**src/rtl/led_blink_pkg.sv**
```systemverilog
// rtl/led_blink_pkg.sv - shared types and helpers for the LED blink bank.
package led_blink_pkg;

   typedef enum logic [1:0] {
      MODE_OFF     = 2'd0,
      MODE_ON      = 2'd1,
      MODE_BLINK   = 2'd2,
      MODE_ONESHOT = 2'd3
   } blink_mode_t;

   localparam int PWM_W = 8;

   // Index width that stays at least one bit wide for a single channel.
   function automatic int clog2_min1(input int n);
      return (n <= 2) ? 1 : $clog2(n);
   endfunction

endpackage

```
**src/rtl/led_blink_chan.sv**
```systemverilog
// rtl/led_blink_chan.sv - one LED channel: config registers, tick-driven phase and mode FSM.
// LED_BLINK_BANK_PWM_EN adds a per-channel brightness register.
module led_blink_chan
   import led_blink_pkg::*;
#(
   parameter int CNT_W      = 16,
   parameter int DEF_PERIOD = 1000,
   parameter int DEF_ON     = 500,
   parameter int DEF_MODE   = 2
) (
   input  logic             clk_i,
   input  logic             rst_i,
   input  logic             we_i,
   input  logic [1:0]       mode_i,
   input  logic [CNT_W-1:0] period_i,
   input  logic [CNT_W-1:0] on_i,
`ifdef LED_BLINK_BANK_PWM_EN
   input  logic [PWM_W-1:0] bright_i,
   output logic [PWM_W-1:0] bright_o,
`endif
   input  logic             sync_i,
   input  logic             tick_i,
   output logic             state_o,
   output logic             busy_o
);

   blink_mode_t      mode_q, mode_d;
   logic [CNT_W-1:0] period_q, period_d;
   logic [CNT_W-1:0] on_q, on_d;
   logic [CNT_W-1:0] phase_q, phase_d;
   logic [CNT_W-1:0] last_phase;
   logic             lit;

   always_ff @(posedge clk_i) begin
      if (rst_i) begin
         mode_q   <= blink_mode_t'(2'(DEF_MODE));
         period_q <= CNT_W'(DEF_PERIOD);
         on_q     <= CNT_W'(DEF_ON);
         phase_q  <= '0;
      end else begin
         mode_q   <= mode_d;
         period_q <= period_d;
         on_q     <= on_d;
         phase_q  <= phase_d;
      end
   end

   // A zero period behaves as a period of one tick.
   assign last_phase = (period_q == '0) ? '0 : period_q - CNT_W'(1);

   always_comb begin
      mode_d   = mode_q;
      period_d = period_q;
      on_d     = on_q;
      phase_d  = phase_q;
      if (we_i) begin
         mode_d   = blink_mode_t'(mode_i);
         period_d = period_i;
         on_d     = on_i;
         phase_d  = '0;
      end else begin
         if (mode_q == MODE_ONESHOT && !lit) begin
            mode_d = MODE_OFF;
         end
         if (sync_i) begin
            phase_d = '0;
         end else if (tick_i) begin
            if (mode_q == MODE_ONESHOT) begin
               if (lit) phase_d = phase_q + CNT_W'(1);
            end else begin
               phase_d = (phase_q >= last_phase) ? '0 : phase_q + CNT_W'(1);
            end
         end
      end
   end

   always_comb begin
      lit = 1'b0;
      case (mode_q)
         MODE_ON:                  lit = 1'b1;
         MODE_BLINK, MODE_ONESHOT: lit = (phase_q < on_q);
         default:                  lit = 1'b0;
      endcase
   end

   assign state_o = lit;
   assign busy_o  = (mode_q == MODE_ONESHOT) && lit;

`ifdef LED_BLINK_BANK_PWM_EN
   logic [PWM_W-1:0] bright_q;

   always_ff @(posedge clk_i) begin
      if (rst_i)     bright_q <= '1;
      else if (we_i) bright_q <= bright_i;
   end

   assign bright_o = bright_q;
`endif

endmodule

```
**src/rtl/led_blink_bank.sv**
```systemverilog
// rtl/led_blink_bank.sv - multi-channel LED blinker with shared tick prescaler.
// LED_BLINK_BANK_PWM_EN adds a cfg_bright input and a shared PWM dimming counter.
module led_blink_bank
   import led_blink_pkg::*;
#(
   parameter int  CLK_HZ     = 50000000,
   parameter int  TICK_HZ    = 1000,
   parameter int  CHANNELS   = 4,
   parameter int  CNT_W      = 16,
   parameter int  DEF_PERIOD = 1000,
   parameter int  DEF_ON     = 500,
   parameter int  DEF_MODE   = 2,
   localparam int CH_W       = clog2_min1(CHANNELS)
) (
   input  logic                clk,
   input  logic                rst,
   input  logic                cfg_we,
   input  logic [CH_W-1:0]     cfg_ch,
   input  logic [1:0]          cfg_mode,
   input  logic [CNT_W-1:0]    cfg_period,
   input  logic [CNT_W-1:0]    cfg_on,
`ifdef LED_BLINK_BANK_PWM_EN
   input  logic [PWM_W-1:0]    cfg_bright,
`endif
   input  logic                sync,
   output logic                tick,
   output logic [CHANNELS-1:0] busy,
   output logic [CHANNELS-1:0] led
);

   localparam int DIV   = CLK_HZ / TICK_HZ;
   localparam int PRE_W = clog2_min1(DIV);

   logic [PRE_W-1:0]    pre_q, pre_d;
   logic [CHANNELS-1:0] state;
   logic [CHANNELS-1:0] led_q, led_d;

   assign tick  = (pre_q == PRE_W'(DIV - 1));
   assign pre_d = (sync || tick) ? '0 : pre_q + PRE_W'(1);

   always_ff @(posedge clk) begin
      if (rst) pre_q <= '0;
      else     pre_q <= pre_d;
   end

`ifdef LED_BLINK_BANK_PWM_EN
   logic [PWM_W-1:0] pwm_q;
   logic [PWM_W-1:0] bright [CHANNELS];

   always_ff @(posedge clk) begin
      if (rst) pwm_q <= '0;
      else     pwm_q <= pwm_q + PWM_W'(1);
   end
`endif

   // A channel index match implies cfg_ch < CHANNELS, so out-of-range writes fall through.
   for (genvar i = 0; i < CHANNELS; i++) begin : g_chan
      logic ch_we;
      assign ch_we = cfg_we && (cfg_ch == CH_W'(i));

      led_blink_chan #(
         .CNT_W      (CNT_W),
         .DEF_PERIOD (DEF_PERIOD),
         .DEF_ON     (DEF_ON),
         .DEF_MODE   (DEF_MODE)
      ) u_chan (
         .clk_i    (clk),
         .rst_i    (rst),
         .we_i     (ch_we),
         .mode_i   (cfg_mode),
         .period_i (cfg_period),
         .on_i     (cfg_on),
`ifdef LED_BLINK_BANK_PWM_EN
         .bright_i (cfg_bright),
         .bright_o (bright[i]),
`endif
         .sync_i   (sync),
         .tick_i   (tick),
         .state_o  (state[i]),
         .busy_o   (busy[i])
      );
   end

   always_comb begin
      led_d = state;
`ifdef LED_BLINK_BANK_PWM_EN
      for (int i = 0; i < CHANNELS; i++) begin
         led_d[i] = state[i] && ((bright[i] == '1) || (pwm_q < bright[i]));
      end
`endif
   end

   always_ff @(posedge clk) begin
      if (rst) led_q <= '0;
      else     led_q <= led_d;
   end

   assign led = led_q;

endmodule
```
**config.mk**
```make
export PLATFORM = ihp-sg13g2
export DESIGN_NAME = led_blink_bank
export DESIGN_NICKNAME = d
export VERILOG_FILES = /design/src/rtl/led_blink_pkg.sv /design/src/rtl/led_blink_chan.sv /design/src/rtl/led_blink_bank.sv
export SDC_FILE = /design/constraint.sdc
export NUM_CORES = 1
export LEC_CHECK = 0
export BUFFER_PORTS_ARGS = -buffer_cell sg13g2_buf_4
export CAP_MARGIN = 25
export CORE_AREA = 25 25 199 289
export DETAILED_ROUTE_END_ITERATION = 8
export DIE_AREA = 0 0 224 314
export HOLD_SLACK_MARGIN = 0.06
export PLACE_DENSITY = 0.84
export SYNTH_ARGS = -nofsm -noshare
export SYNTH_HDL_FRONTEND = slang
export SYNTH_SLANG_ARGS = --single-unit
export TNS_END_PERCENT = 50
```
**constraint.sdc**
```tcl
create_clock -name clk -period 2.4 [get_ports clk]
set_input_delay 0.48 -clock clk [delete_from_list [all_inputs] [get_ports clk]]
set_output_delay 0.48 -clock clk [all_outputs]
set_load 0.01 [all_outputs]
```
# Yosys cells after proc, flatten, opt, wreduce, memory -nomap -nowiden
# Index checks and enable logic that the tools add are counted.
[totals]
register_bits = 220
inputBits = 40
output_inout_bits = 9
wordCells = 122
[op_classes]
addsub = 9
order_cmp = 8
n_eq_ne = 20
n_mux = 28
n_reduce_logical = 39
[ops]
columns = ["operator", "count"]
rows = [
  ["$mux 16", 16],
  ["$add 16x1->16 const B", 5],
  ["$ge 16x16->1", 4],
  ["$logic_not 16->1", 4],
  ["$lt 16x16->1", 4],
  ["$sub 16x1->16 const B", 4],
  ["$eq 2x2->1 const B", 10],
  ["$eq 16x16->1 const B", 1],
  ["$mux 2", 8],
  ["$logic_and 1x1->1", 12],
  ["$reduce_or 3->1", 4],
  ["$eq 2x1->1 const B", 5],
  ["$reduce_or 2->1", 5],
  ["$ne 2x1->1 const B", 4],
  ["$pmux 1 s2", 4],
  ["$reduce_and 2->1", 4],
  ["$reduce_bool 2->1", 4],
  ["$logic_not 1->1", 4],
  ["$logic_not 2->1", 1],
  ["$logic_or 1x1->1", 1],
]

# Logic depth before layout (Yosys ltp)
# Gate-level depths: netlist of run 1.
[depth]
word_depth = 7
depth_mapped = 15
mapped_depth_nobuf = 9

# By module
# Synthesis of run 1 repeated with hierarchy kept, for this count alone.
[hier_totals]
cells_unflattened = 1975
hier_area_um2 = 27947.5
[modules_own_cells]
columns = ["module", "instances", "cells_per_inst", "area_per_inst_um2", "seq_area_each_um2"]
rows = [
  ["led_blink_chan", 4, 470, 6538.7, 2449.4],
  ["led_blink_bank", 1, 95, 1792.6, 979.8],
]

# Worst setup path before layout of run 1
# OpenSTA, ideal clock, no wires.
[synth_timing]
path_type = "register to output"
from = "register g_chan[2].u_chan.phase_q[10]"
to = "output port busy[2]"
arrival_ns = 1.349
t_required_ns = 1.920
slack_ns = 0.571
path_stages_with_launch = 13
path_buffers = 4
path_cell_list = "dfrbpq_1 buf_1 nand2b_1 o21ai_1 or4_1 nor4_1 a221oi_1 nand3_1 buf_1 and2_1 buf_1 and2_1 buf_1"
[synth_via]
elab_chain_cells = 3
[synth_rtl]
columns = ["element", "line", "source"]
rows = [
  ["from (decl)", "led_blink_chan.sv:30", "logic [CNT_W-1:0] phase_q, phase_d;"],
  ["from (signal assigned)", "led_blink_chan.sv:44", "phase_q <= phase_d;"],
  ["$lt 16x16->1", "led_blink_chan.sv:81", "MODE_BLINK, MODE_ONESHOT: lit = (phase_q < on_q);"],
  ["$pmux 1 s2", "led_blink_chan.sv:79", "case (mode_q)"],
  ["$logic_and 1x1->1", "led_blink_chan.sv:87", "assign busy_o = (mode_q == MODE_ONESHOT) && lit;"],
  ["to (decl)", "led_blink_bank.sv:27", "output logic [CHANNELS-1:0] busy,"],
]
# Every way passes these cells.

# Worst setup path in the final report of run 1
[layout_timing]
from = "register g_chan[1].u_chan.phase_q[9]"
to = "output port busy[1]"
[layout_via]
elab_chain_cells = 3
[layout_rtl]
columns = ["element", "line"]
rows = [
  ["from (decl)", "led_blink_chan.sv:30"],
  ["from (signal assigned)", "led_blink_chan.sv:44"],
  ["$lt 16x16->1", "led_blink_chan.sv:81"],
  ["$pmux 1 s2", "led_blink_chan.sv:79"],
  ["$logic_and 1x1->1", "led_blink_chan.sv:87"],
]
# Every way passes these cells.

==> results of run 1 <==
[metrics by stage]
step / hold WS, ps / area [µm²] / util (%) / std cells / setup WS, ps
final: 305 / 29200 / 64.7 / 2159 / 80.5
after floorplan: 276 / 28500 / - / 2213 / 571
after CTS: 303 / 29200 / 64.7 / 2157 / 36.6
after global placement: 291 / 27800 / 61.6 / 2123 / 374
after detailed placement: 295 / 27800 / 61.6 / 2123 / 274
after global routing: 316 / 29200 / 64.7 / 2159 / -63.9
[worst min-delay path: cells and delay by family (launching register included)]
family	cells	cell delay, ps
DFF	1	170
and+or+nand+nor	1	40
AOI/OAI and AO/OA	1	50
[layer usage]
metal,GRT usage [%],up-vias,wire length (µm)
Metal2,28.4,6205,29100
Metal3,13.7,639,20600
Metal1,-,6940,-
Metal5,0,-,32
Metal4,0.645,7,4750
[final timing paths]
check	start	slack, ps	end	depth (start not counted)
max	g_chan[1].u_chan.phase_q[9]	80	busy[1]	10
max reg2reg	g_chan[1].u_chan.period_q[4]	230	g_chan[1].u_chan.phase_q[12]	10
min reg2reg	g_chan[3].u_chan.on_q[0]	300	g_chan[3].u_chan.on_q[0]	2
min	g_chan[3].u_chan.on_q[0]	300	g_chan[3].u_chan.on_q[0]	2
[report_power, final]
part	switching, µW	internal [µW]	total [µW]
logic	307	164	471
clock network	1050	1840	2890
registers	67.1	4980	5050
total	1420	6990	8410
[layout make-up]
class | count | area (µm²)
Multi-Input combinational cell | 1425 | 13400
Clock buffer | 33 | 1390
Tie cell | 220 | 1600
Clock inverter | 1 | 10.9
Fill cell | 2318 | 15900
Inverter | 95 | 517
Sequential cell | 220 | 10800
Timing Repair Buffer | 165 | 1550
[what timing repair did]
item / 4_1_cts / 5_1_grt
gates resized for setup: 0 / 1
endpoints found under the setup margin: 0 / 3
setup buffers: 0 / 2
[cell usage after synthesis (31+ instances only)]
master	instances	area (µm²)
buf_1	195	1420
nor3_1	50	454
nand2_1	338	2450
dfrbpq_1	220	10800
nand4_1	31	337
a221oi_1	38	552
buf_2	35	318
o21ai_1	128	1160
nand3_1	104	943
nor2b_1	68	617
a21o_1	31	394
a21oi_1	194	1760
inv_1	95	517
xnor2_1	38	552
nor2_1	123	893
nand2b_1	70	635
[kinds of logic after synthesis]
| group | synth area share (%) |
|---|---|
| buffers and inverters | 10.0 |
| AO/OA/AOI/OAI | 16.0 |
| XOR/XNOR | 3.08 |
| flip-flops | 40.1 |
| AND/OR/NAND/NOR | 30.3 |
| other | 0.0270 |
| multiplexers | 0.405 |
[state kept, by name, summed over array words and instances, names as in the netlist]
register,cells
g_chan.u_chan.period_q,64
g_chan.u_chan.mode_q,8
led,4
pre_q,16
g_chan.u_chan.on_q,64
g_chan.u_chan.phase_q,64
==> summary.txt, run 1 <==
Power
  – PD cells: 288 nW/µm²
  – VDD IR max: 7900 µV
  – Total power: 8410 µW
  – Static Leak: 1.13 µW

Die
  – Taps Inserted: 0
  – Ports: 49
  – Total core area: 45,200 µm²
  – Die area: 70,300 µm²
  – Row cnt: 69
  – Die Ht: approximately 310 µm
  – Initial Utilization: 59.5%
  – Die W: 224 µm

Timing
  – Final period utilization: between 90% and 100%
  – Final Hold Fails: 0
  – Setup violations, final: 0
  – Fin Setup TNS: 0 ps
  – Max-fanout violation count: 0
  – Crit path time final: approximately 2300 ps
  – Worst-Margin Slew: 394 ps
  – Final Max Tran Viols: 0
  – Worst rel slew slack: 84.3%
  – RSZ-0062 raised after global routing: yes
  – Max Clk Rate: 431 MHz
  – Clk_skew: 11.0 ps

Synthesis
  – Sequential area share after synthesis: 40.1%
  – Mean cell area of the mapped netlist: 13.5 µm²
  – Synthesized instance count: approximately 2,000
  – Synth warnings: 1
  – FF+latch count, synth: 220
  – Most used DFF post-synth: dfrbpq_1
  – Synth cell types: 36
  – Area of the mapped netlist: about 27,000 µm²

Drt
  – Iter 0 DRT Violations: 1,166
  – Total wire length: 54.5 mm
  – Vias per cell: 6.39
  – TritonRoute pass-1 iters: 5
  – Vias: 13,800
  – Routed WL per cell: 25.3 µm
  – DR DRC count: 0
  – Remaining antenna violation count: 0

Setup path
  – Startpoint types: flip-flop
  – Crit path max-delay family: compound AO/OA/AOI/OAI gates
  – Crit path DAT: 1840 ps
  – Crit-path max cell delay: 270 ps
  – Data required, critical path: 1920 ps
  – Largest fanout on the critical path: 6
  – Worst setup EP type: primary output
  – Crit Path Class: reg -> out
  – CP max stage cell: dfrbpq_1
  – Worst-path cell chain: inv_1 > a221oi_1 > nand4_1 > a221oi_1 > o21ai_1 > a21oi_1 > nor2_1 > nand2_1 > nor2_1 > buf_4
  – Crit path buf inv count: 2

Placement
  – DPL Wire Length: 42.1 mm
  – I/O Buffers: 48
  – GP Congestion: 0.497

Clock tree
  – CTS clk-pin slew, worst paths: 30 ps
  – Worst skew pair latency: ~320 ps
  – CTS sink cnt: between 200 and 250
  – H-tree levels: 2
  – Num CTS Buffers: 33
  – CTS tree: built
  – Clock Root Buffer: buf_8
  – # hold bufs at CTS: 0
  – CTS max path bufs: 3

Layout
  – Fraction of final layout cells with drive strength greater than 1: 4.96%
  – Nets: 2,200
  – Antenna fix cells: 0
  – Commonest cells after routing, fill and taps aside: nand2_1 (338), dfrbpq_1 (220), tiehi (220)
  – Most common cell after layout, fill and taps aside: nand2_1
  – Area Overhead vs Synth: 8.77%

GRT
  – Grt total ovfl: 0
  – Largest net degree at the start of global routing: 9
  – Total GRT Usage: around 10%
  – Initial antenna violation count: 0
  – Vias in the first global route: 12,900
  – First-pass GRT wire length: 85.8 mm

Hold path
  – Hold Crit Class: reg -> reg

Run
  – Max-cap violations: 0

Status
  – Status: completed
Power figures use the tool's default switching activity.
==> run 2, diff against run 1 <==
--- a/config.mk
+++ b/config.mk
@@ -5,11 +5,12 @@
 export SDC_FILE = /design/constraint.sdc
 export NUM_CORES = 1
 export LEC_CHECK = 0
+export ABC_AREA = 1
 export BUFFER_PORTS_ARGS = -buffer_cell sg13g2_buf_4
 export CAP_MARGIN = 25
-export CORE_AREA = 25 25 199 289
+export CORE_AREA = 25 25 186 269
 export DETAILED_ROUTE_END_ITERATION = 8
-export DIE_AREA = 0 0 224 314
+export DIE_AREA = 0 0 211 294
 export HOLD_SLACK_MARGIN = 0.06
 export PLACE_DENSITY = 0.84
 export SYNTH_ARGS = -nofsm -noshare
==> run 2 against run 1 <==
Compared with the run above:
- hold slack got worse by 34 ps
- sequential power about the same
- die area decreased by 12%
- final cell count decreased by 4.2%
- clock skew decreased by 0.98 ps
- via count decreased by 13%
- critical path depth increased by 9
- synthesized cell count decreased by 15%
==> summary.txt, run 2 <==
Layout
  – Nets: 2,109 (-4.1%)
  – Fraction of final layout cells with drive strength greater than 1: 7.11% (+2.2 points)
  – Final instance area: 27,100 µm² (-7.4%)
  – FF+latch area: 10,800 µm² (unchanged)
  – Most common cell after layout, fill and taps aside: nor2_1
  – Largest regs: g_chan.u_chan.on_q x64, g_chan.u_chan.period_q x64, g_chan.u_chan.phase_q x64
  – Antenna fix cells: 0 (unchanged)
  – Commonest cells after routing, fill and taps aside: nor2_1 (262), inv_1 (256), dfrbpq_1 (220), tiehi (220), nand2_1 (216)
  – Final non-filler cell total: 2,068 (-4.2%)
  – Filler cell count: 1,917 (-17%)
  – Area Overhead vs Synth: 18.5%
  – Multi-input gate area: 10,100 µm² (-24%)

GRT
  – Initial antenna violation count: 0 (unchanged)
  – Grt total ovfl: 0 (unchanged)
  – Metal4 usage: 0.604% (-0.041 points)
  – Total GRT Usage: 9.88% (-0.35 points)
  – Grt Metal2 use: 29.6% (+1.3 points)
  – First-pass GRT wire length: 72.0 mm (-16%)
  – Metal3 global-route usage: 11.5% (-2.2 points)
  – GRT Max-Usage Layer: Metal2
  – Largest net degree at the start of global routing: 9 (unchanged)
  – Vias in the first global route: 10,800 (-16%)

Timing
  – Worst rel slew slack: 83.0% (-1.3 points)
  – Max Clk Rate: 444 MHz (+2.9%)
  – PnR worst setup slack: 146 ps (+65.7 ps)
  – Clk_skew: 9.99 ps (-0.984 ps)
  – Final Max Tran Viols: 0 (unchanged)
  – Worst-Margin Slew: 427 ps (+32.3 ps)
  – Crit path time final: 2250 ps (-65.7 ps)
  – Final period utilization: 93.9% (-2.7 points)
  – Final Hold Fails: 0 (unchanged)
  – Setup violations, final: 0 (unchanged)
  – WHS: 271 ps (-33.8 ps)
  – Max-fanout violation count: 0 (unchanged)

Power
  – Total power: 8430 µW (+0.26%)
  – Static Leak: 0.867 µW (-23%)
  – Switch share: 16.8% (-0.13 points)
  – Combinational power share: 5.8% (+0.2 points)
  – Psw: 1420 µW (-0.52%)
  – PD cells: 311 nW/µm² (+8.2%)
  – VDD IR max: 7460 µV (-5.7%)
  – Seq pwr share: 60.0% (about the same)
  – Int Pwr: 7010 µW (+0.42%)
  – Clock power share: 34.2% (-0.2 points)

Setup path
  – WP depth: 19 (+9)
  – Crit-path max cell delay: 190 ps (-80 ps)
  – Crit path DAT: 2430 ps (+590 ps)
  – Data required, critical path: 2580 ps (+660 ps)
  – Startpoint types: flip-flop
  – CP max stage cell: dfrbpq_1
  – CP most frequent cell: nand2_2
  – Largest fanout on the critical path: 8 (+2)
  – Worst setup EP type: flip-flop
  – Crit path buf inv count: 2 (unchanged)
  – Crit Path Class: reg -> reg
  – Worst-path cell chain: nor2_2 > nand4_1 > nor3_2 > nand3_1 > nor2_2 > nand2_2 > nor2_2 > nand3b_1 > buf_4 > nor2_2 > nand2_2 > a21oi_1 > nor3_2 > nand2_2 > nand2_2 > nand2_2 > nand2_2 > buf_8 > nor2_1
  – FF-to-FF path depth: 19 (+9)
  – Crit path max-delay family: simple AND/OR/NAND/NOR gates

Synthesis
  – Main area contributors after synthesis: dfrbpq_1 (47%), nor2_1 (8.4%), a21oi_1 (7.3%)
  – Synth cell types: 31 (-14%)
  – Synth warnings: 1 (unchanged)
  – Area of the mapped netlist: 22,900 µm² (-15%)
  – Yosys top cell area share: 47.1% (+7.1 points)
  – Sequential area share after synthesis: 47.1% (+7.1 points)
  – Synth top cells by count: nor2_1 (265), inv_1 (256), dfrbpq_1 (220)
  – Mean cell area of the mapped netlist: 13.4 µm² (-0.33%)
  – Dominant cell type by area after synthesis: dfrbpq_1
  – Most used DFF post-synth: dfrbpq_1
  – Most numerous cell in the Yosys netlist: nor2_1
  – FF+latch count, synth: 220 (unchanged)
  – Synthesized instance count: 1,701 (-15%)

Drt
  – DR DRC count: 0 (unchanged)
  – TritonRoute pass-1 iters: 5 (unchanged)
  – Total wire length: 47.4 mm (-13%)
  – Vias per cell: 5.80 (-9.2%)
  – Routed WL per cell: 22.9 µm (-9.2%)
  – Remaining antenna violation count: 0 (unchanged)
  – Vias: 12,000 (-13%)
  – Iter 0 DRT Violations: 901 (-23%)

Die
  – Taps Inserted: 0 (unchanged)
  – Row cnt: 64 (-7.2%)
  – Total core area: 38,800 µm² (-14%)
  – Die area: 62,000 µm² (-12%)
  – Die Ht: 294 µm (-6.4%)
  – Initial Utilization: 58.9% (-0.55 points)
  – Ports: 49 (unchanged)
  – Die W: 211 µm (-5.8%)

Clock tree
  – Worst skew pair latency: 310 ps (about the same)
  – CTS tree: built
  – H-tree levels: 2 (unchanged)
  – Clock Root Buffer: buf_8
  – CTS clk-pin slew, worst paths: 30 ps (about the same)
  – CTS sink cnt: 220 (unchanged)
  – Num CTS Buffers: 33 (unchanged)
  – CTS max path bufs: 3 (unchanged)

Placement
  – Dpl ws: 57.0 ps (-217 ps)
  – Total placed cells including tap cells: 2,003 (-5.7%)
  – DPL Wire Length: 38.1 mm (-9.5%)
  – GP Congestion: 0.492 (-1.1%)
  – Placed cell area: 25,400 µm² (-8.8%)
  – I/O Buffers: 48 (unchanged)

Run
  – Max-cap violations: 0 (unchanged)

Hold path
  – Min-Delay Path Depth: 1 (-1)
  – Hold Crit Class: reg -> reg

Status
  – Status: completed
run 2: stage by stage:
step | TNS (ps) | util (%)
2_1_floorplan | 0 | -
3_3_place_gp | 0 | 65.4
3_5_place_dp | 0 | 65.5
4_1_cts | 0 | 69.1
5_1_grt | -1030 | 69.8
6_report | 0 | 69.8
run 2: final cells by class:
cell class	instances	share of cell area, %
tie cells	220	5.89
flip-flops and latches	220	39.8
inverters	262	5.32
clock inverters	1	0.0402
multi-input cells	1153	37.4
repair buffers	179	6.43
clock buffers	33	5.12
run 2: cells by family after synthesis:
kind of cell              after synthesis  share of synthesized area, %
AOI/OAI and AO/OA                     398                          16.3
other                                   1                        0.0317
DFF                                   220                          47.1
and+or+nand+nor                       703                          24.7
buffers and inverters                 327                          8.59
xor gates and xnor gates               52                          3.30
run 2: path summary, 6_finish.rpt:
kind	slack, ps	startpoint	end
hold reg to reg	270	pre_q[0]	pre_q[0]
hold / removal	270	pre_q[0]	pre_q[0]
setup reg to reg	150	g_chan[2].u_chan.period_q[0]	g_chan[2].u_chan.phase_q[4]
setup / recovery	150	g_chan[2].u_chan.period_q[0]	g_chan[2].u_chan.phase_q[4]
run 2: per-layer routing:
layer / wire length [µm] / share of wire (%)
Metal2: 27300 / 58
Metal5: 1 / 0.0021
Metal4: 4420 / 9.3
Metal3: 15700 / 33
run 2: power by group through the flow:
stage	sequential, µW	clock, µW	combinational, µW
floorplan	5080	0	295
global placement	5090	0	449
detailed placement	5090	0	463
CTS	5060	2890	467
global route	5060	3020	545
finish	5060	2880	490
run 2: repair_timing:
item | 4_1_cts | 5_1_grt
gates resized for setup | 0 | 11
setup buffers | 0 | 31
hold buffers | 0 | 0
endpoints found under the setup margin | 0 | 49
==> run 3, diff against run 2 <==
--- a/config.mk
+++ b/config.mk
@@ -8,11 +8,11 @@
 export ABC_AREA = 1
 export BUFFER_PORTS_ARGS = -buffer_cell sg13g2_buf_4
 export CAP_MARGIN = 25
-export CORE_AREA = 25 25 186 269
+export CORE_AREA = 25 25 211 306
 export DETAILED_ROUTE_END_ITERATION = 8
-export DIE_AREA = 0 0 211 294
+export DIE_AREA = 0 0 236 331
 export HOLD_SLACK_MARGIN = 0.06
-export PLACE_DENSITY = 0.84
+export PLACE_DENSITY = 0.67
 export SYNTH_ARGS = -nofsm -noshare
 export SYNTH_HDL_FRONTEND = slang
 export SYNTH_SLANG_ARGS = --single-unit
==> run 3 against run 2 <==
Compared with the run above:
- die area rose by 26%
- critical path depth is 1 lower
- final cell count fell by 0.63%
- highest routed layer unchanged
- sequential share of layout area rose by 0.22 points
- wire length increased by 1.1%
- non-clock buffer count decreased by 13
- sequential cell count unchanged
- combinational power shrank 2%
- clock power about the same
- core utilization fell by 17 points
==> summary.txt, run 3 (synthesized netlist as in run 2, its figures left out) <==
Setup path
  – Crit Path Class: reg -> reg
  – FF-to-FF path depth: 18 (-1)
  – Data required, critical path: 2580 ps (about the same)
  – FF-to-FF setup slack: 180 ps (+40 ps)
  – CP most frequent cell: nor2_2
  – Worst setup EP type: flip-flop
  – Largest fanout on the critical path: 8 (unchanged)
  – Crit path DAT: 2400 ps (-30 ps)
  – CP max stage cell: nand4_1
  – Worst-path cell chain: nor2_2 > nand4_1 > nor3_2 > nand3_1 > nor2_2 > nand2_2 > nor2_2 > nand3b_1 > nor2_2 > inv_2 > o21ai_1 > a21oi_1 > nand2_1 > nand2_1 > nand3_1 > nand2_2 > buf_8 > nor2b_1
  – R2r startpoint: g_chan[3].u_chan.period_q[1]
  – Startpoint types: flip-flop
  – Crit-path max cell delay: 210 ps (+20 ps)
  – R2R Path End: g_chan[3].u_chan.phase_q[1]

Hold path
  – Min-Delay Path Depth: 1 (unchanged)
  – Hold Path Sink: pre_q[0]
  – Hold Crit Class: reg -> reg
  – Hold path start: pre_q[0]

Power
  – Psw: 1430 µW (+0.72%)
  – Clock power share: 34.4% (+0.2 points)
  – Int Pwr: 7010 µW (about the same)
  – Seq pwr share: 59.9% (about the same)
  – Combinational power share: 5.7% (about the same)
  – Static Leak: 1.61 µW (+86%)
  – VDD IR max: 4450 µV (-40%)
  – Switch share: 16.9% (+0.11 points)
  – PD cells: 313 nW/µm² (+0.61%)

Timing
  – Worst-Margin Slew: 371 ps (-55.6 ps)
  – Final period utilization: 92.4% (-1.5 points)
  – Clk_skew: 11.0 ps (+1.03 ps)
  – Setup violations, final: 0 (unchanged)
  – PnR worst setup slack: 182 ps (+36.3 ps)
  – WHS: 275 ps (+3.95 ps)
  – Max-fanout violation count: 0 (unchanged)
  – Final Hold Fails: 0 (unchanged)
  – Final Max Tran Viols: 0 (unchanged)
  – Worst rel slew slack: 85.2% (+2.2 points)
  – Fin Setup TNS: 0 ps (unchanged)
  – Crit path time final: 2220 ps (-36.3 ps)
  – Max Clk Rate: 451 MHz (+1.6%)

Die
  – Taps Inserted: 0 (unchanged)
  – Die area: 78,100 µm² (+26%)
  – Die W: 236 µm (+12%)
  – Row cnt: 73 (+14%)
  – Total core area: 51,100 µm² (+32%)
  – Initial Utilization: 44.7% (-14 points)
  – Ports: 49 (unchanged)
  – Die Ht: 331 µm (+13%)

GRT
  – Largest net degree at the start of global routing: 9 (unchanged)
  – Grt total ovfl: 0 (unchanged)
  – Initial antenna violation count: 0 (unchanged)
  – Total GRT Usage: 8.13% (-1.7 points)
  – Vias in the first global route: 10,700 (-1.2%)
  – First-pass GRT wire length: 73.4 mm (+1.8%)

Layout
  – Largest regs: g_chan.u_chan.on_q x64, g_chan.u_chan.period_q x64, g_chan.u_chan.phase_q x64
  – Multi-input gate area: 10,100 µm² (about the same)
  – Most common cell after layout, fill and taps aside: nor2_1
  – Final non-filler cell total: 2,055 (-0.63%)
  – FF+latch area: 10,800 µm² (unchanged)
  – Antenna fix cells: 0 (unchanged)
  – Commonest cells after routing, fill and taps aside: nor2_1 (262), inv_1 (255), dfrbpq_1 (220), tiehi (220), nand2_1 (216)
  – Filler cell count: 3,005 (+57%)
  – Nets: 2,096 (-0.62%)
  – Fraction of final layout cells with drive strength greater than 1: 6.91% (-0.20 points)
  – Area Overhead vs Synth: 17.9%

Placement
  – Total placed cells including tap cells: 1,996 (-0.35%)
  – GP Congestion: 0.490 (-0.35%)
  – Dpl ws: 98.6 ps (+41.6 ps)
  – DPL Wire Length: 39.2 mm (+2.9%)
  – I/O Buffers: 48 (unchanged)

Clock tree
  – CTS sink cnt: 220 (unchanged)
  – H-tree levels: 2 (unchanged)
  – CTS max path bufs: 3 (unchanged)
  – # hold bufs at CTS: 0 (unchanged)
  – CTS clk-pin slew, worst paths: 30 ps (about the same)
  – Worst skew pair latency: 310 ps (about the same)
  – CTS tree: built
  – Clock Root Buffer: buf_8
  – Num CTS Buffers: 33 (unchanged)

Drt
  – Routed WL per cell: 23.3 µm (+1.7%)
  – Vias: 11,500 (-4.1%)
  – Remaining antenna violation count: 0 (unchanged)
  – Vias per cell: 5.60 (-3.5%)
  – TritonRoute pass-1 iters: 5 (unchanged)
  – Total wire length: 47.9 mm (+1.1%)
  – Iter 0 DRT Violations: 727 (-19%)
  – DR DRC count: 0 (unchanged)

Run
  – Max-cap violations: 0 (unchanged)

Status
  – Status: completed
==> run 3: cell types whose count changed in the layout (fill, tap and decap cells not counted), sizes merged <==
cell  previous run  this run
buf            212       199
==> run 3: cell type report <==
class,count,area share (%)
Multi-Input combinational cell,1153,37.6
Tie cell,220,5.93
Sequential cell,220,40.0
Clock inverter,1,0.0404
Inverter,262,5.35
Clock buffer,33,5.15
Timing Repair Buffer,166,5.90
==> run 3: through the flow <==
stage | total power [µW] | util (%) | cell area, µm²
6_report | 8440 | 52.7 | 26900
5_1_grt | 8670 | 52.7 | 26900
4_1_cts | 8460 | 52.3 | 26700
3_5_place_dp | 5560 | 49.5 | 25300
3_3_place_gp | 5550 | 49.5 | 25300
2_1_floorplan | 5370 | - | 24500
==> run 3: routing by layer <==
layer	track usage (%)	routed length, µm	share of wire (%)	up-vias
Metal1	-	-	-	6127
Metal2	23.7	28700	60	5012
Metal3	10.0	16500	34	358
Metal4	0.342	2700	5.6	4
Metal5	0	20	0.042	-
==> run 3: repair_timing <==
action | 4_1_cts | 5_1_grt
resized for setup | 0 | 10
endpoints found under the setup margin | 0 | 38
setup buffers | 0 | 25
==> run 3: worst max-delay path by stage <==
| stage | from | endpoint | slack [ps] | cells after the start |
|---|---|---|---|---|
| 3_3_place_gp | g_chan[0].u_chan.phase_q[0] | g_chan[0].u_chan.phase_q[2] | 210 | 23 |
| 3_5_place_dp | g_chan[3].u_chan.period_q[0] | g_chan[3].u_chan.phase_q[5] | 100 | 19 |
| 4_1_cts | g_chan[3].u_chan.period_q[0] | g_chan[3].u_chan.phase_q[5] | 80 | 19 |
| 5_1_grt | g_chan[3].u_chan.period_q[1] | g_chan[3].u_chan.phase_q[4] | -40 | 18 |
| 6_report | g_chan[3].u_chan.period_q[1] | g_chan[3].u_chan.phase_q[1] | 180 | 18 |
| 2_1_floorplan | g_chan[2].u_chan.period_q[0] | g_chan[2].u_chan.phase_q[14] | 430 | 18 |
==> run 3: worst max-delay path: cells and delay by family, from the launching register on <==
kind / cells / cell delay [ps]
flip-flops: 1 / 190
AO/OA/AOI/OAI: 2 / 220
buffers and inverters: 2 / 160
AND/OR/NAND/NOR: 14 / 1530
==> run 3: power by group through the flow <==
stage / registers, µW / clock network (µW) / logic [µW]
final: 5060 / 2900 / 480
after global routing: 5060 / 3070 / 542
after CTS: 5050 / 2930 / 468
after detailed placement: 5090 / 0 / 466
after global placement: 5090 / 0 / 458
after floorplan: 5080 / 0 / 295
